### src/rtl/booth_pkg.sv
// Shared constants and types for the radix-4 Booth sequential multiplier.
// The early-termination build option is BOOTH_SEQ_EARLY_TERM_EN (used in booth_seq_mul).
package booth_pkg;

  localparam int OP_W   = 16;
  localparam int ITER_N = 8;
  localparam int CNT_W  = 4;
  localparam int ACC_W  = 2 * OP_W;

  typedef enum logic [1:0] {
    ST_IDLE = 2'd0,
    ST_RUN  = 2'd1,
    ST_DONE = 2'd2
  } state_e;

  typedef struct packed {
    logic neg;
    logic zero;
    logic one;
    logic two;
  } booth_sel_t;

endpackage

### src/rtl/booth_enc.sv
// Radix-4 Booth recoder: maps one overlapping 3-bit multiplier group to a
// {neg, zero, one, two} select.
module booth_enc
  import booth_pkg::*;
(
  input  logic [2:0] grp,
  output booth_sel_t sel
);

  // Booth group decode
  always_comb begin
    sel = '{neg: 1'b0, zero: 1'b1, one: 1'b0, two: 1'b0};
    case (grp)
      3'b000:  sel = '{neg: 1'b0, zero: 1'b1, one: 1'b0, two: 1'b0};
      3'b001:  sel = '{neg: 1'b0, zero: 1'b0, one: 1'b1, two: 1'b0};
      3'b010:  sel = '{neg: 1'b0, zero: 1'b0, one: 1'b1, two: 1'b0};
      3'b011:  sel = '{neg: 1'b0, zero: 1'b0, one: 1'b0, two: 1'b1};
      3'b100:  sel = '{neg: 1'b1, zero: 1'b0, one: 1'b0, two: 1'b1};
      3'b101:  sel = '{neg: 1'b1, zero: 1'b0, one: 1'b1, two: 1'b0};
      3'b110:  sel = '{neg: 1'b1, zero: 1'b0, one: 1'b1, two: 1'b0};
      3'b111:  sel = '{neg: 1'b0, zero: 1'b1, one: 1'b0, two: 1'b0};
      default: sel = '{neg: 1'b0, zero: 1'b1, one: 1'b0, two: 1'b0};
    endcase
  end

endmodule

### src/rtl/booth_seq_mul.sv
// Sequential 16x16 signed radix-4 Booth multiplier, one group per RUN cycle.
// Define BOOTH_SEQ_EARLY_TERM_EN to leave RUN once every remaining group encodes zero.
module booth_seq_mul
  import booth_pkg::*;
(
  input  logic        clk,
  input  logic        rst,
  input  logic        in_valid,
  output logic        in_ready,
  input  logic [15:0] a,
  input  logic [15:0] b,
  output logic        out_valid,
  input  logic        out_ready,
  output logic [31:0] prod,
  output logic        busy
);

  state_e             state_q, state_d;
  logic [OP_W-1:0]    a_q, a_d;
  logic [OP_W:0]      mreg_q, mreg_d;
  logic [ACC_W-1:0]   acc_q, acc_d;
  logic [CNT_W-1:0]   cnt_q, cnt_d;

  booth_sel_t         sel_s;
  logic [ACC_W-1:0]   a_ext_s, mag_s, term_s;
  logic [OP_W:0]      mreg_shift_s;
  logic               accept_s, last_s, early_s;

  booth_enc u_enc (
    .grp (mreg_q[2:0]),
    .sel (sel_s)
  );

  // Partial-product term for the current group and the shifted multiplier
  always_comb begin
    a_ext_s = {{OP_W{a_q[OP_W-1]}}, a_q};
    if (sel_s.zero) begin
      mag_s = 32'd0;
    end else if (sel_s.two) begin
      mag_s = a_ext_s << 1;
    end else if (sel_s.one) begin
      mag_s = a_ext_s;
    end else begin
      mag_s = 32'd0;
    end
    if (sel_s.neg) begin
      term_s = ~mag_s + 32'd1;
    end else begin
      term_s = mag_s;
    end
    mreg_shift_s = {mreg_q[OP_W], mreg_q[OP_W], mreg_q[OP_W:2]};
    accept_s     = in_valid && (state_q == ST_IDLE);
    last_s       = (cnt_q == CNT_W'(ITER_N - 1));
`ifdef BOOTH_SEQ_EARLY_TERM_EN
    // All-zero or all-one multiplier left means every remaining group is zero
    early_s = (mreg_shift_s == 17'd0) || (mreg_shift_s == {17{1'b1}});
`else
    early_s = 1'b0;
`endif
  end

  // Datapath next values: load on accept, one Booth step per RUN cycle
  always_comb begin
    a_d    = a_q;
    mreg_d = mreg_q;
    acc_d  = acc_q;
    cnt_d  = cnt_q;
    if (accept_s) begin
      a_d    = a;
      mreg_d = {b, 1'b0};
      acc_d  = 32'd0;
      cnt_d  = 4'd0;
    end else if (state_q == ST_RUN) begin
      acc_d  = acc_q + (term_s << {cnt_q[2:0], 1'b0});
      mreg_d = mreg_shift_s;
      cnt_d  = cnt_q + 4'd1;
    end else begin
      a_d    = a_q;
      mreg_d = mreg_q;
      acc_d  = acc_q;
      cnt_d  = cnt_q;
    end
  end

  // Next-state logic
  always_comb begin
    state_d = state_q;
    case (state_q)
      ST_IDLE: begin
        if (in_valid) state_d = ST_RUN;
        else          state_d = ST_IDLE;
      end
      ST_RUN: begin
        if (last_s || early_s) state_d = ST_DONE;
        else                   state_d = ST_RUN;
      end
      ST_DONE: begin
        if (out_ready) state_d = ST_IDLE;
        else           state_d = ST_DONE;
      end
      default: state_d = ST_IDLE;
    endcase
  end

  // State and datapath registers
  always_ff @(posedge clk) begin
    if (rst) begin
      state_q <= ST_IDLE;
      a_q     <= 16'd0;
      mreg_q  <= 17'd0;
      acc_q   <= 32'd0;
      cnt_q   <= 4'd0;
    end else begin
      state_q <= state_d;
      a_q     <= a_d;
      mreg_q  <= mreg_d;
      acc_q   <= acc_d;
      cnt_q   <= cnt_d;
    end
  end

  // Handshake and result outputs decoded from the state register
  always_comb begin
    in_ready  = 1'b0;
    out_valid = 1'b0;
    busy      = 1'b0;
    prod      = 32'd0;
    case (state_q)
      ST_IDLE: begin
        in_ready = 1'b1;
      end
      ST_RUN: begin
        busy = 1'b1;
      end
      ST_DONE: begin
        busy      = 1'b1;
        out_valid = 1'b1;
        prod      = acc_q;
      end
      default: begin
        in_ready = 1'b0;
      end
    endcase
  end

endmodule

### config.mk
export PLATFORM = ihp-sg13g2
export DESIGN_NAME = booth_seq_mul
export DESIGN_NICKNAME = d
export VERILOG_FILES = /design/src/rtl/booth_pkg.sv /design/src/rtl/booth_enc.sv /design/src/rtl/booth_seq_mul.sv
export SDC_FILE = /design/constraint.sdc
export NUM_CORES = 1
export LEC_CHECK = 0
export ABC_CLOCK_PERIOD_IN_PS = 3190
export BUFFER_PORTS_ARGS = -buffer_cell sg13g2_buf_2
export CAP_MARGIN = 20
export CORE_UTILIZATION = 57
export CTS_CLUSTER_SIZE = 8
export DETAILED_ROUTE_END_ITERATION = 8
export GPL_ROUTABILITY_DRIVEN = 0
export PLACE_DENSITY_LB_ADDON = 0.12
export SYNTH_ARGS = -nofsm -noshare
export SYNTH_HDL_FRONTEND = slang
export SYNTH_SLANG_ARGS = --single-unit
### constraint.sdc
create_clock -name clk -period 3.19 [get_ports clk]
set_input_delay 0 -clock clk [delete_from_list [all_inputs] [get_ports clk]]
set_output_delay 0 -clock clk [all_outputs]
set_load 0.02 [all_outputs]
==> metrics.txt, run 1 <==
Metal4 routed WL=3.71 mm; IO buf count=70; Taps Inserted=0; hold path start=a[10]; FP Rows=41; wire length on Metal3=15.8 mm; die area=0.0373 mm²; pins over their fanout limit=1; crit share post-route=123%; area post-placement=0.0170 mm²; Metal2 Wirelength=19.2 mm; Initial Utilization=58.4%; HP Class=primary input to register; slew at the pin closest to its max-slew limit=0.434 ns; CP max FO=7; register bit total from synthesis=71; area grow syn2layout=36.1%; Routed Wire Length=38.8 mm; max-cap viol count=0; pwr/cell area=154 mW/mm²; Setup crit start kind=register; number of nets in the layout=1723; I/O Pins=71; crit path kind=register to register; initial antenna violation count=0; DIE HEIGHT=193 µm; RSZ-0062 raised after global routing=true; CTS sink cnt=71; H-Tree Depth=4; Max IR drop VDD=0.00616 V; Top FF cell, synth=dfrbpq_1; share of layout cells above drive strength 1=12.6%; failing checks=fanout limit, setup timing; Max clock buf depth=2; Slew Limit Fails=0; Hold Path Stages=4; Num CTS Buffers=17; Final Cell Area=0.0194 mm²; global-route usage over all layers=13.6%; Core ar.=0.0244 mm²; syn_area_per_cell=12.1 µm²; post-detail-place hpwl=27.7 mm; Worst Clk Skew=0.00920 ns; min Tclk post-route=3.91 ns; fin worst setup slack=-0.721 ns; max_slew headroom=82.7%; largest net degree at the start of global routing=17; Yosys warning count=1; drt pass-1 iters=5; CTS tree=built; status=complete, but fails checks; setup violators final=16; DR WL/cell=22.9 µm; Critical R2R Launch=mreg_q[0]$_SDFFE_PP0P_; worst endpoint required time=3.37 ns; initial DRC count=911; area of the multi-input gates=0.00962 mm²; Leak Pwr=439 nW; # fillers=1109; Die X=193 µm; Fmax=256 MHz; routed vias/inst=6.12; R2R Setup Slk=-0.72 ns; clk root buf=buf_8; vias in the first global route=9715; cell count after synthesis=1179; Worst-Skew Late Latency=0.30 ns; CTS clock-pin slew for the worst setup and hold paths=0.03 ns; WP data arrival=4.09 ns; GR Overflow Total=0; vias after detailed routing=10400; Cell variety after synth=39; first-pass GRT wire length=59.9 mm; Worst R2R Path Depth=27; Worst R2R End=acc_q[23]$_SDFFE_PP0P_; final hold vios=0; DRT antenna net count=0; post-synthesis cell area=0.0142 mm²; number of diodes=0; Total Neg Setup Slack=-6.56 ns; Worst Setup End Kind=register; Residual DRC=0; sequential area share after synthesis=24.4%; Storage cell area=0.00348 mm²; Hold EP=a_q[10]$_SDFFE_PP0P_
[critical path: stages, from the launching register on]
cell and delay (ns):
dfrbpq_2 0.23, buf_8 0.10, o21ai_1 0.14, a22oi_1 0.15, buf_1 0.11, a221oi_1 0.15
buf_2 0.13, nand3_1 0.13, a221oi_1 0.23, buf_1 0.11, and3_2 0.14, or3_1 0.13
nand4_1 0.12, nand3b_1 0.15, buf_1 0.09, a221oi_1 0.16, buf_2 0.13, o21ai_1 0.06
buf_2 0.11, buf_8 0.08, a221oi_1 0.22, nor2_1 0.13, a221oi_1 0.20, o21ai_1 0.16
o21ai_1 0.08, mux2_1 0.19, xnor2_1 0.09, nor2_1 0.05
[cells by family after synthesis]
family / synth area share (%)
compound gates: 21.8
flops: 24.4
buf+inv: 9.27
mux: 3.58
xor+xnor: 5.91
other cells: 0.0509
simple gates: 34.9
[per-layer routing]
layer | GRT usage (%) | vias up | share of wire [%]
Metal2 | 34.9 | 4681 | 50
Metal4 | 1.40 | 11 | 9.6
Metal1 | - | 5088 | -
Metal3 | 19.8 | 588 | 41
Metal5 | 0 | - | 0.15
[timing repair]
item,CTS,global route
pin swaps,36,62
hold buffers,36,0
setup buffers,67,42
endpoints found under the setup margin,14,19
cloned,0,0
gates resized for setup,28,51
hold endpoints to repair,34,0
[synthesized netlist by cell type, types with 26 or more instances]
cell type,count,area (µm²)
a221oi_1,43,624
and2_1,75,680
nand2_1,147,1070
nor3_1,32,290
a21oi_1,101,916
nor2_1,128,929
nand3_1,45,408
buf_1,94,682
a21o_1,41,521
a22oi_1,41,445
o21ai_1,65,590
inv_1,36,196
mux2_1,26,472
dfrbpq_1,71,3480
xnor2_1,43,624
[state kept, by name (all words and copies together), names as in the netlist]
name	cells
acc_q	32
cnt_q	4
mreg_q	17
state_q	2
a_q	16
[placed cells by master (no fill, tap or decap), types with 16 or more instances in the layout]
cell type	instances
o21ai_1	65
nand2_1	140
nand4_1	20
buf_1	362
tiehi	71
a21oi_1	87
nand2b_1	21
mux2_1	25
nand3_1	45
buf_2	129
a221oi_1	43
dfrbpq_1	68
a22oi_1	41
and2_1	74
inv_1	44
xnor2_1	43
dlygate4sd3_1	36
nor3_1	27
a21o_1	41
nor2_1	121
buf_16	16
[metrics by stage]
| stage | utilization, % | hold WS, ns | worst slack [ns] | std cells | total power, mW |
|---|---|---|---|---|---|
| after floorplan | - | 0.106 | -0.00542 | 1249 | 1.61 |
| after global placement | 69.6 | 0.167 | -0.223 | 1549 | 1.78 |
| after detailed placement | 69.6 | 0.173 | -0.373 | 1549 | 1.79 |
| after CTS | 77.9 | 0.211 | -0.215 | 1677 | 2.95 |
| after global routing | 79.4 | 0.234 | -0.880 | 1694 | 3.09 |
| final | 79.4 | 0.253 | -0.721 | 1694 | 2.98 |
[area by class of cell]
cell class                      count  share of cell area [%]
Clock inverter                      9                   0.253
Timing Repair Buffer              545                    24.6
Inverter                           37                    1.06
Multi-Input combinational cell    944                    49.6
Sequential cell                    71                    18.0
Clock buffer                       17                    3.87
Tie cell                           71                    2.66
[where the power goes]
part	switching (mW)	internal, mW
Clock	0.351	0.759
Sequential	0.0248	1.25
Combinational	0.331	0.270
[worst max path at each step]
stage                           start                      to  slack [ns]
6_report       mreg_q[0]$_SDFFE_PP0P_  acc_q[23]$_SDFFE_PP0P_       -0.72
3_5_place_dp   mreg_q[0]$_SDFFE_PP0P_  acc_q[31]$_SDFFE_PP0P_       -0.37
4_1_cts        mreg_q[1]$_SDFFE_PP0P_  acc_q[31]$_SDFFE_PP0P_       -0.21
5_1_grt        mreg_q[0]$_SDFFE_PP0P_  acc_q[23]$_SDFFE_PP0P_       -0.88
2_1_floorplan  mreg_q[0]$_SDFFE_PP0P_  acc_q[31]$_SDFFE_PP0P_      -0.005
3_3_place_gp   mreg_q[0]$_SDFFE_PP0P_  acc_q[31]$_SDFFE_PP0P_       -0.22
(Power assumes the default switching activity.)
==> run 2: changes to the inputs <==
--- a/config.mk
+++ b/config.mk
@@ -8,11 +8,12 @@
 export ABC_CLOCK_PERIOD_IN_PS = 3190
 export BUFFER_PORTS_ARGS = -buffer_cell sg13g2_buf_2
 export CAP_MARGIN = 20
-export CORE_UTILIZATION = 57
+export CORE_UTILIZATION = 56
 export CTS_CLUSTER_SIZE = 8
 export DETAILED_ROUTE_END_ITERATION = 8
 export GPL_ROUTABILITY_DRIVEN = 0
 export PLACE_DENSITY_LB_ADDON = 0.12
 export SYNTH_ARGS = -nofsm -noshare
 export SYNTH_HDL_FRONTEND = slang
+export SYNTH_HIERARCHICAL = 1
 export SYNTH_SLANG_ARGS = --single-unit
==> run 2 against run 1 <==
The flow still finishes with violations (fanout limit, setup timing). Fmax shrank 6.8%. Sequential share of layout area grew 0.50 points. Total power shrank 4.2%. Clock skew grew 0.0027 ns. Clock power grew 4%. Design area shrank 2.7%. Critical path type unchanged. Largest power group unchanged.
==> metrics.txt, run 2 <==
commonest non-fill, non-tap cell in the layout=buf_1; Worst-Skew Late Latency=0.31 ns (about the same); biggest regs=acc_q (32), mreg_q (17), a_q (16); Worst R2R End=acc_q[3]$_SDFFE_PP0P_; WP depth=45 (+67%); Routed Wire Length=36.7 mm (-5.2%); Metal2 Wirelength=18.8 mm (-2.1%); max reg flops=32 (unchanged); initial antenna violation count=0 (unchanged); Setup crit start kind=register; sequential share of power=44.2% (+1.6 points); status=complete, but fails checks; Taps Inserted=0 (unchanged); post-synthesis xor/xnor area fraction=7.44% (+1.5 points); CP max stage cell=nand3b_1; wire length on Metal3=13.8 mm (-13%); Metal3 usage=18.3% (-1.5 points); Die X=188 µm (-2.8%); Pint=2.23 mW (-2.1%); Metal4 Use GR=1.98% (+0.58 points); Residual DRC=0 (unchanged); post-detail-place hpwl=25.1 mm (-9.2%); Top FF cell, synth=dfrbpq_1; largest family of logic cells by synthesized area=simple AND/OR/NAND/NOR gates; Worst R2R Path Depth=45 (+67%); first-pass GRT wire length=57.2 mm (-4.6%); Logic pwr share=15.5% (-4.7 points); Num CTS Buffers=17 (unchanged); GR Overflow Total=0 (unchanged); max-cap viol count=0 (unchanged); pins over their fanout limit=1 (unchanged); Compound-Gate Fraction of Synth Area=20.2% (-1.6 points); WP data arrival=4.38 ns (+0.29 ns); failing checks=fanout limit, setup timing; Fmax=238 MHz (-6.8%); CTS sink cnt=71 (unchanged); Cell variety after synth=36 (-7.7%); Core ar.=0.0230 mm² (-5.7%); Worst Setup End Kind=register; Initial Utilization=56.8% (-1.6 points); top post-synthesis cells by area=dfrbpq_1, nand2_1, nor2_1; min Tclk post-route=4.20 ns (+0.287 ns); commonest non-fill, non-tap cells in the layout=buf_1, nand2_1, buf_2; mux cell area share after synthesis=4.10% (+0.52 points); DR WL/cell=22.3 µm (-2.4%); Max clock buf depth=2 (unchanged); fin util=82.0% (+2.5 points); area post-placement=0.0163 mm² (-4.1%); CTS clock-pin slew for the worst setup and hold paths=0.03 ns (about the same); fin worst setup slack=-1.01 ns (-0.287 ns); DRT antenna net count=0 (unchanged); Max IR drop VDD=0.00651 V (+5.7%); number of nets in the layout=1668 (-3.2%); crit path kind=register to register; # fillers=934 (-16%); simple-gate area share of the yosys netlist=33.5% (-1.4 points); sw power=0.629 mW (-11%); R2R Setup Slk=-1.01 ns (-0.29 ns); HP Class=primary input to register; FP Rows=40 (-2.4%); vias in the first global route=9073 (-6.6%); DIE HEIGHT=188 µm (-2.8%); Crit path top cell by count=buf_1; share of layout cells above drive strength 1=13.7% (+1.0 points); Worst Clk Skew=0.0119 ns (+0.00272 ns); vias after detailed routing=9740 (-6.1%); busiest grt layer=Metal2; IO buf count=70 (unchanged); worst endpoint required time=3.37 ns (about the same); routed vias/inst=5.92 (-3.3%); drt pass-1 iters=5 (unchanged); Biggest register=acc_q; slew at the pin closest to its max-slew limit=0.282 ns (-0.153 ns); H-Tree Depth=4 (unchanged); count leader, synth=nand2_1; crit path launch=mreg_q[0]$_SDFFE_PP0P_; pwr/cell area=152 mW/mm² (-1.5%); CTS tree=built; cell count after synthesis=1058 (-10%); Fin Hold WS=0.252 ns (-0.00150 ns); post-synth top area cell=dfrbpq_1; Critical R2R Launch=mreg_q[0]$_SDFFE_PP0P_; CP endpoint=acc_q[3]$_SDFFE_PP0P_; CP bufs+invs=34 (+26); Yosys top cell area share=26.6% (+2.2 points); max_slew headroom=88.8% (+6.1 points); setup violators final=24 (+8); DP Worst Slack=-0.710 ns (-0.336 ns); Metal4 routed WL=4.11 mm (+11%); Final Cell Area=0.0189 mm² (-2.7%); Switching Fraction=22.0% (-1.7 points); global-route usage over all layers=13.6% (-0.061 points); CP max FO=6 (-1); Slew Limit Fails=0 (unchanged); die area=0.0353 mm² (-5.4%); number of diodes=0 (unchanged); area grow syn2layout=44.3%; initial DRC count=847 (-7.0%); crit share post-route=132% (+9.0 points); final hold vios=0 (unchanged); clk root buf=buf_8; part of the power in the clock network=40.2% (+3.0 points); largest net degree at the start of global routing=17 (unchanged); total power=2.86 mW (-4.2%); post-synthesis cell area=0.0131 mm² (-8.3%); sequential area share after synthesis=26.6% (+2.2 points); Synth top cells by count=nand2_1, nor2_1, a21oi_1, buf_1, o21ai_1; Leak Pwr=401 nW (-8.6%); global-route Metal2 utilization=36.3% (+1.4 points); syn_area_per_cell=12.4 µm² (+2.2%); RSZ-0062 raised after global routing=true; Crit path max-delay family=buffers and inverters; Yosys warning count=4 (+3); register bit total from synthesis=71 (unchanged); crit-path max cell delay=0.23 ns (about the same); I/O Pins=71 (unchanged)
==> run 2: cell count changes after synthesis, moves of 10 or more <==
cell,change
a21o_1,-17
nor3_1,-15
xnor2_1,+10
a22oi_1,-15
nand3_1,-11
and2_1,-10
buf_1,-18
==> run 2: final cells by class <==
class	instances	area, µm²	share of cell area, %
flip-flops and latches	71	3480	18.5
repair buffers	583	5060	26.8
clock buffers	23	793	4.20
clock inverters	9	49.0	0.260
tie cells	71	515	2.73
inverters	33	185	0.981
multi-input cells	855	8770	46.5
==> run 2: worst reg2reg max path, delay by kind of cell (launching register included) <==
kind / cells / stage delay, ns
AOI/OAI and AO/OA: 4 / 0.44
xor gates and xnor gates: 3 / 0.32
buffers and inverters: 34 / 2.62
DFF: 1 / 0.20
and+or+nand+nor: 4 / 0.49
==> run 2: stage by stage <==
stage / TNS [ns] / std cells
2_1_floorplan: -3.50 / 1128
3_3_place_gp: -4.99 / 1467
3_5_place_dp: -6.47 / 1467
4_1_cts: -9.28 / 1617
5_1_grt: -17.31 / 1645
6_report: -12.08 / 1645
==> run 2: cells by family after synthesis <==
logic type | after synthesis
simple gates | 510
compound gates | 254
buf+inv | 131
flops | 71
xor+xnor | 67
mux | 24
other cells | 1
==> run 2: what timing repair did <==
action                                  in CTS  in global routing
pin swaps                                   31                 74
setup buffers                               93                 94
gates resized for setup                     32                 53
endpoints found under the setup margin      15                 26
endpoints found under the hold margin       37                  0
hold buffers                                35                  0
==> run 2: power by group through the flow <==
| stage | clock network (mW) | logic [mW] | registers [mW] |
|---|---|---|---|
| final | 1.15 | 0.444 | 1.26 |
| after global routing | 1.20 | 0.484 | 1.27 |
| after CTS | 1.15 | 0.413 | 1.26 |
| after detailed placement | 0 | 0.372 | 1.27 |
| after global placement | 0 | 0.363 | 1.27 |
| after floorplan | 0 | 0.236 | 1.27 |
==> run 2: layer usage <==
layer   vias to the layer above  share of wire, %
Metal1                     4788                 -
Metal3                      637                38
Metal5                        -              0.12
Metal4                        8                11
Metal2                     4307                51
==> run 2: worst min-delay path by stage <==
stage           from              endpoint  depth (start not counted)
6_report        a[2]   a_q[2]$_SDFFE_PP0P_                          4
5_1_grt        a[12]  a_q[12]$_SDFFE_PP0P_                          4
4_1_cts         a[4]   a_q[4]$_SDFFE_PP0P_                          4
3_5_place_dp    a[2]   a_q[2]$_SDFFE_PP0P_                          3
3_3_place_gp   a[15]  a_q[15]$_SDFFE_PP0P_                          3
2_1_floorplan   a[0]   a_q[0]$_SDFFE_PP0P_                          2
==> run 3: changes to the inputs <==
--- a/config.mk
+++ b/config.mk
@@ -5,10 +5,10 @@
 export SDC_FILE = /design/constraint.sdc
 export NUM_CORES = 1
 export LEC_CHECK = 0
-export ABC_CLOCK_PERIOD_IN_PS = 3190
+export ABC_CLOCK_PERIOD_IN_PS = 4000
 export BUFFER_PORTS_ARGS = -buffer_cell sg13g2_buf_2
 export CAP_MARGIN = 20
-export CORE_UTILIZATION = 56
+export CORE_UTILIZATION = 60
 export CTS_CLUSTER_SIZE = 8
 export DETAILED_ROUTE_END_ITERATION = 8
 export GPL_ROUTABILITY_DRIVEN = 0
==> constraint.sdc (replaced) <==
create_clock -name clk -period 4 [get_ports clk]
set_input_delay 0 -clock clk [delete_from_list [all_inputs] [get_ports clk]]
set_output_delay 0 -clock clk [all_outputs]
set_load 0.02 [all_outputs]
==> run 3 against run 2 <==
The flow still finishes with violations (fanout limit, setup timing). Clock power down 24%. Final cell count is 17% lower. Total power decreased by 23%. First-iteration DRC count is 10% lower. Combinational power shrank 32%. Critical path depth decreased by 15. Clock skew grew 0.0011 ns. Sequential power shrank 20%.
==> metrics.txt, run 3 (synthesis results as in run 2) <==
share of layout cells above drive strength 1=11.7% (-2.0 points); initial antenna violation count=0 (unchanged); post-detail-place hpwl=22.7 mm (-9.7%); number of nets in the layout=1402 (-16%); global-route usage over all layers=12.4% (-1.1 points); Metal4 Use GR=0.633% (-1.3 points); worst endpoint required time=4.17 ns (+0.80 ns); DP Worst Slack=-0.0743 ns (+0.636 ns); pins over their fanout limit=1 (unchanged); Cell Count, Final, Fillers Out=1373 (-17%); die area=0.0333 mm² (-5.4%); status=complete, but fails checks; Hold EP=a_q[4]$_SDFFE_PP0P_; commonest non-fill, non-tap cells in the layout=buf_1, nand2_1, nor2_1; DIE HEIGHT=183 µm (-2.8%); Fmax=240 MHz (+0.73%); Biggest register=acc_q; max_slew headroom=85.8% (-3.0 points); Initial Utilization=62.0% (+5.1 points); Num CTS Buffers=17 (unchanged); Hold Path Stages=4 (unchanged); max reg flops=32 (unchanged); Core ar.=0.0211 mm² (-8.3%); Setup crit start kind=register; biggest regs=acc_q (32), mreg_q (17), a_q (16); slew at the pin closest to its max-slew limit=0.357 ns (+0.0750 ns); vias after detailed routing=8684 (-11%); CP max FO=7 (+1); Die X=183 µm (-2.8%); Placed Cells=1230 (-16%); IO buf count=70 (unchanged); max-cap viol count=0 (unchanged); crit path kind=register to register; setup violators final=9 (-63%); CP max stage cell=a221oi_1; FP Rows=38 (-5.0%); RSZ-0062 raised after global routing=true; WP data arrival=4.34 ns (-0.04 ns); Worst R2R End=acc_q[24]$_SDFFE_PP0P_; initial DRC count=759 (-10%); Critical R2R Launch=mreg_q[1]$_SDFFE_PP0P_; H-Tree Depth=4 (unchanged); drt pass-1 iters=5 (unchanged); fin util=78.6% (-3.4 points); DRT antenna net count=0 (unchanged); final hold vios=0 (unchanged); Taps Inserted=0 (unchanged); DR WL/cell=23.8 µm (+6.6%); commonest non-fill, non-tap cell in the layout=buf_1; pwr/cell area=132 mW/mm² (-13%); Worst-Skew Late Latency=0.30 ns (about the same); fin worst setup slack=-0.167 ns (+0.841 ns); clk root buf=buf_8; vias in the first global route=7928 (-13%); crit path launch=mreg_q[1]$_SDFFE_PP0P_; Worst Clk Skew=0.0130 ns (+0.00107 ns); crit share post-route=104% (-27 points); first-pass GRT wire length=49.2 mm (-14%); routed vias/inst=6.32 (+6.8%); busiest grt layer=Metal2; crit-path max cell delay=0.25 ns (+0.02 ns); number of diodes=0 (unchanged); Worst R2R Path Depth=30 (-33%); Slew Limit Fails=0 (unchanged); I/O Pins=71 (unchanged); CTS tree=built; HP Class=primary input to register; Max clock buf depth=2 (unchanged); hold path start=a[4]; global-route Metal2 utilization=32.0% (-4.3 points); Max IR drop VDD=0.00560 V (-14%); largest net degree at the start of global routing=17 (unchanged); Worst Setup End Kind=register; total power=2.19 mW (-23%); GR Overflow Total=0 (unchanged); min Tclk post-route=4.17 ns (-0.0306 ns); Leak Pwr=391 nW (-2.5%); R2R Setup Slk=-0.17 ns (+0.84 ns); Routed Wire Length=32.7 mm (-11%); CTS clock-pin slew for the worst setup and hold paths=0.03 ns (about the same); CTS sink cnt=71 (unchanged); failing checks=fanout limit, setup timing; area grow syn2layout=26.8%; Residual DRC=0 (unchanged); Metal3 usage=18.6% (+0.24 points)
## run 3: stage by stage
stage	hold slack, ns	setup TNS, ns	instance area (µm²)
6_report	0.255	-0.852	16600
5_1_grt	0.247	-3.13	16600
4_1_cts	0.226	0	15900
3_5_place_dp	0.172	-0.174	14300
3_3_place_gp	0.171	0	14300
2_1_floorplan	0.106	0	13600
## run 3: repair_timing
action                                  4_1_cts  5_1_grt
gates resized for setup                      10       49
pin swaps                                     8       58
endpoints found under the hold margin        37        0
setup buffers                                16       65
endpoints found under the setup margin        4       10
hold buffers                                 38        0
## run 3: worst max-delay path, delay by kind of cell, from the launching register on
kind / cells / cell delay (ns)
AND/OR/NAND/NOR: 8 / 1.06
flip-flops: 1 / 0.20
XOR/XNOR: 1 / 0.10
AO/OA/AOI/OAI: 14 / 1.80
buffers and inverters: 7 / 0.88
## run 3: worst max-delay path by stage
stage / endpoint / slack, ns / depth (start not counted)
floorplan: acc_q[24]$_SDFFE_PP0P_ / 0.23 / 29
global placement: acc_q[31]$_SDFFE_PP0P_ / 0.06 / 27
detailed placement: acc_q[25]$_SDFFE_PP0P_ / -0.07 / 27
CTS: acc_q[24]$_SDFFE_PP0P_ / 0.0003 / 28
global route: acc_q[16]$_SDFFE_PP0P_ / -0.39 / 37
finish: acc_q[24]$_SDFFE_PP0P_ / -0.17 / 30
## run 3: where the power goes
| part | internal (mW) | switching (mW) |
|---|---|---|
| combinational | 0.129 | 0.172 |
| clock | 0.605 | 0.272 |
| sequential | 0.993 | 0.0178 |
| total | 1.73 | 0.462 |
## run 3: final cells by class
type | count | area [µm²]
clock buffers | 17 | 749
clock inverters | 9 | 49.0
fillers | 930 | 4530
inverters | 33 | 185
multi-input cells | 855 | 8700
flip-flops and latches | 71 | 3480
tie cells | 71 | 515
repair buffers | 317 | 2890
## run 3: layer usage
layer   share of wire [%]  wire [µm]
Metal2                 49      16200
Metal3                 41      13300
Metal4                9.7       3160
Metal5               0.29         96
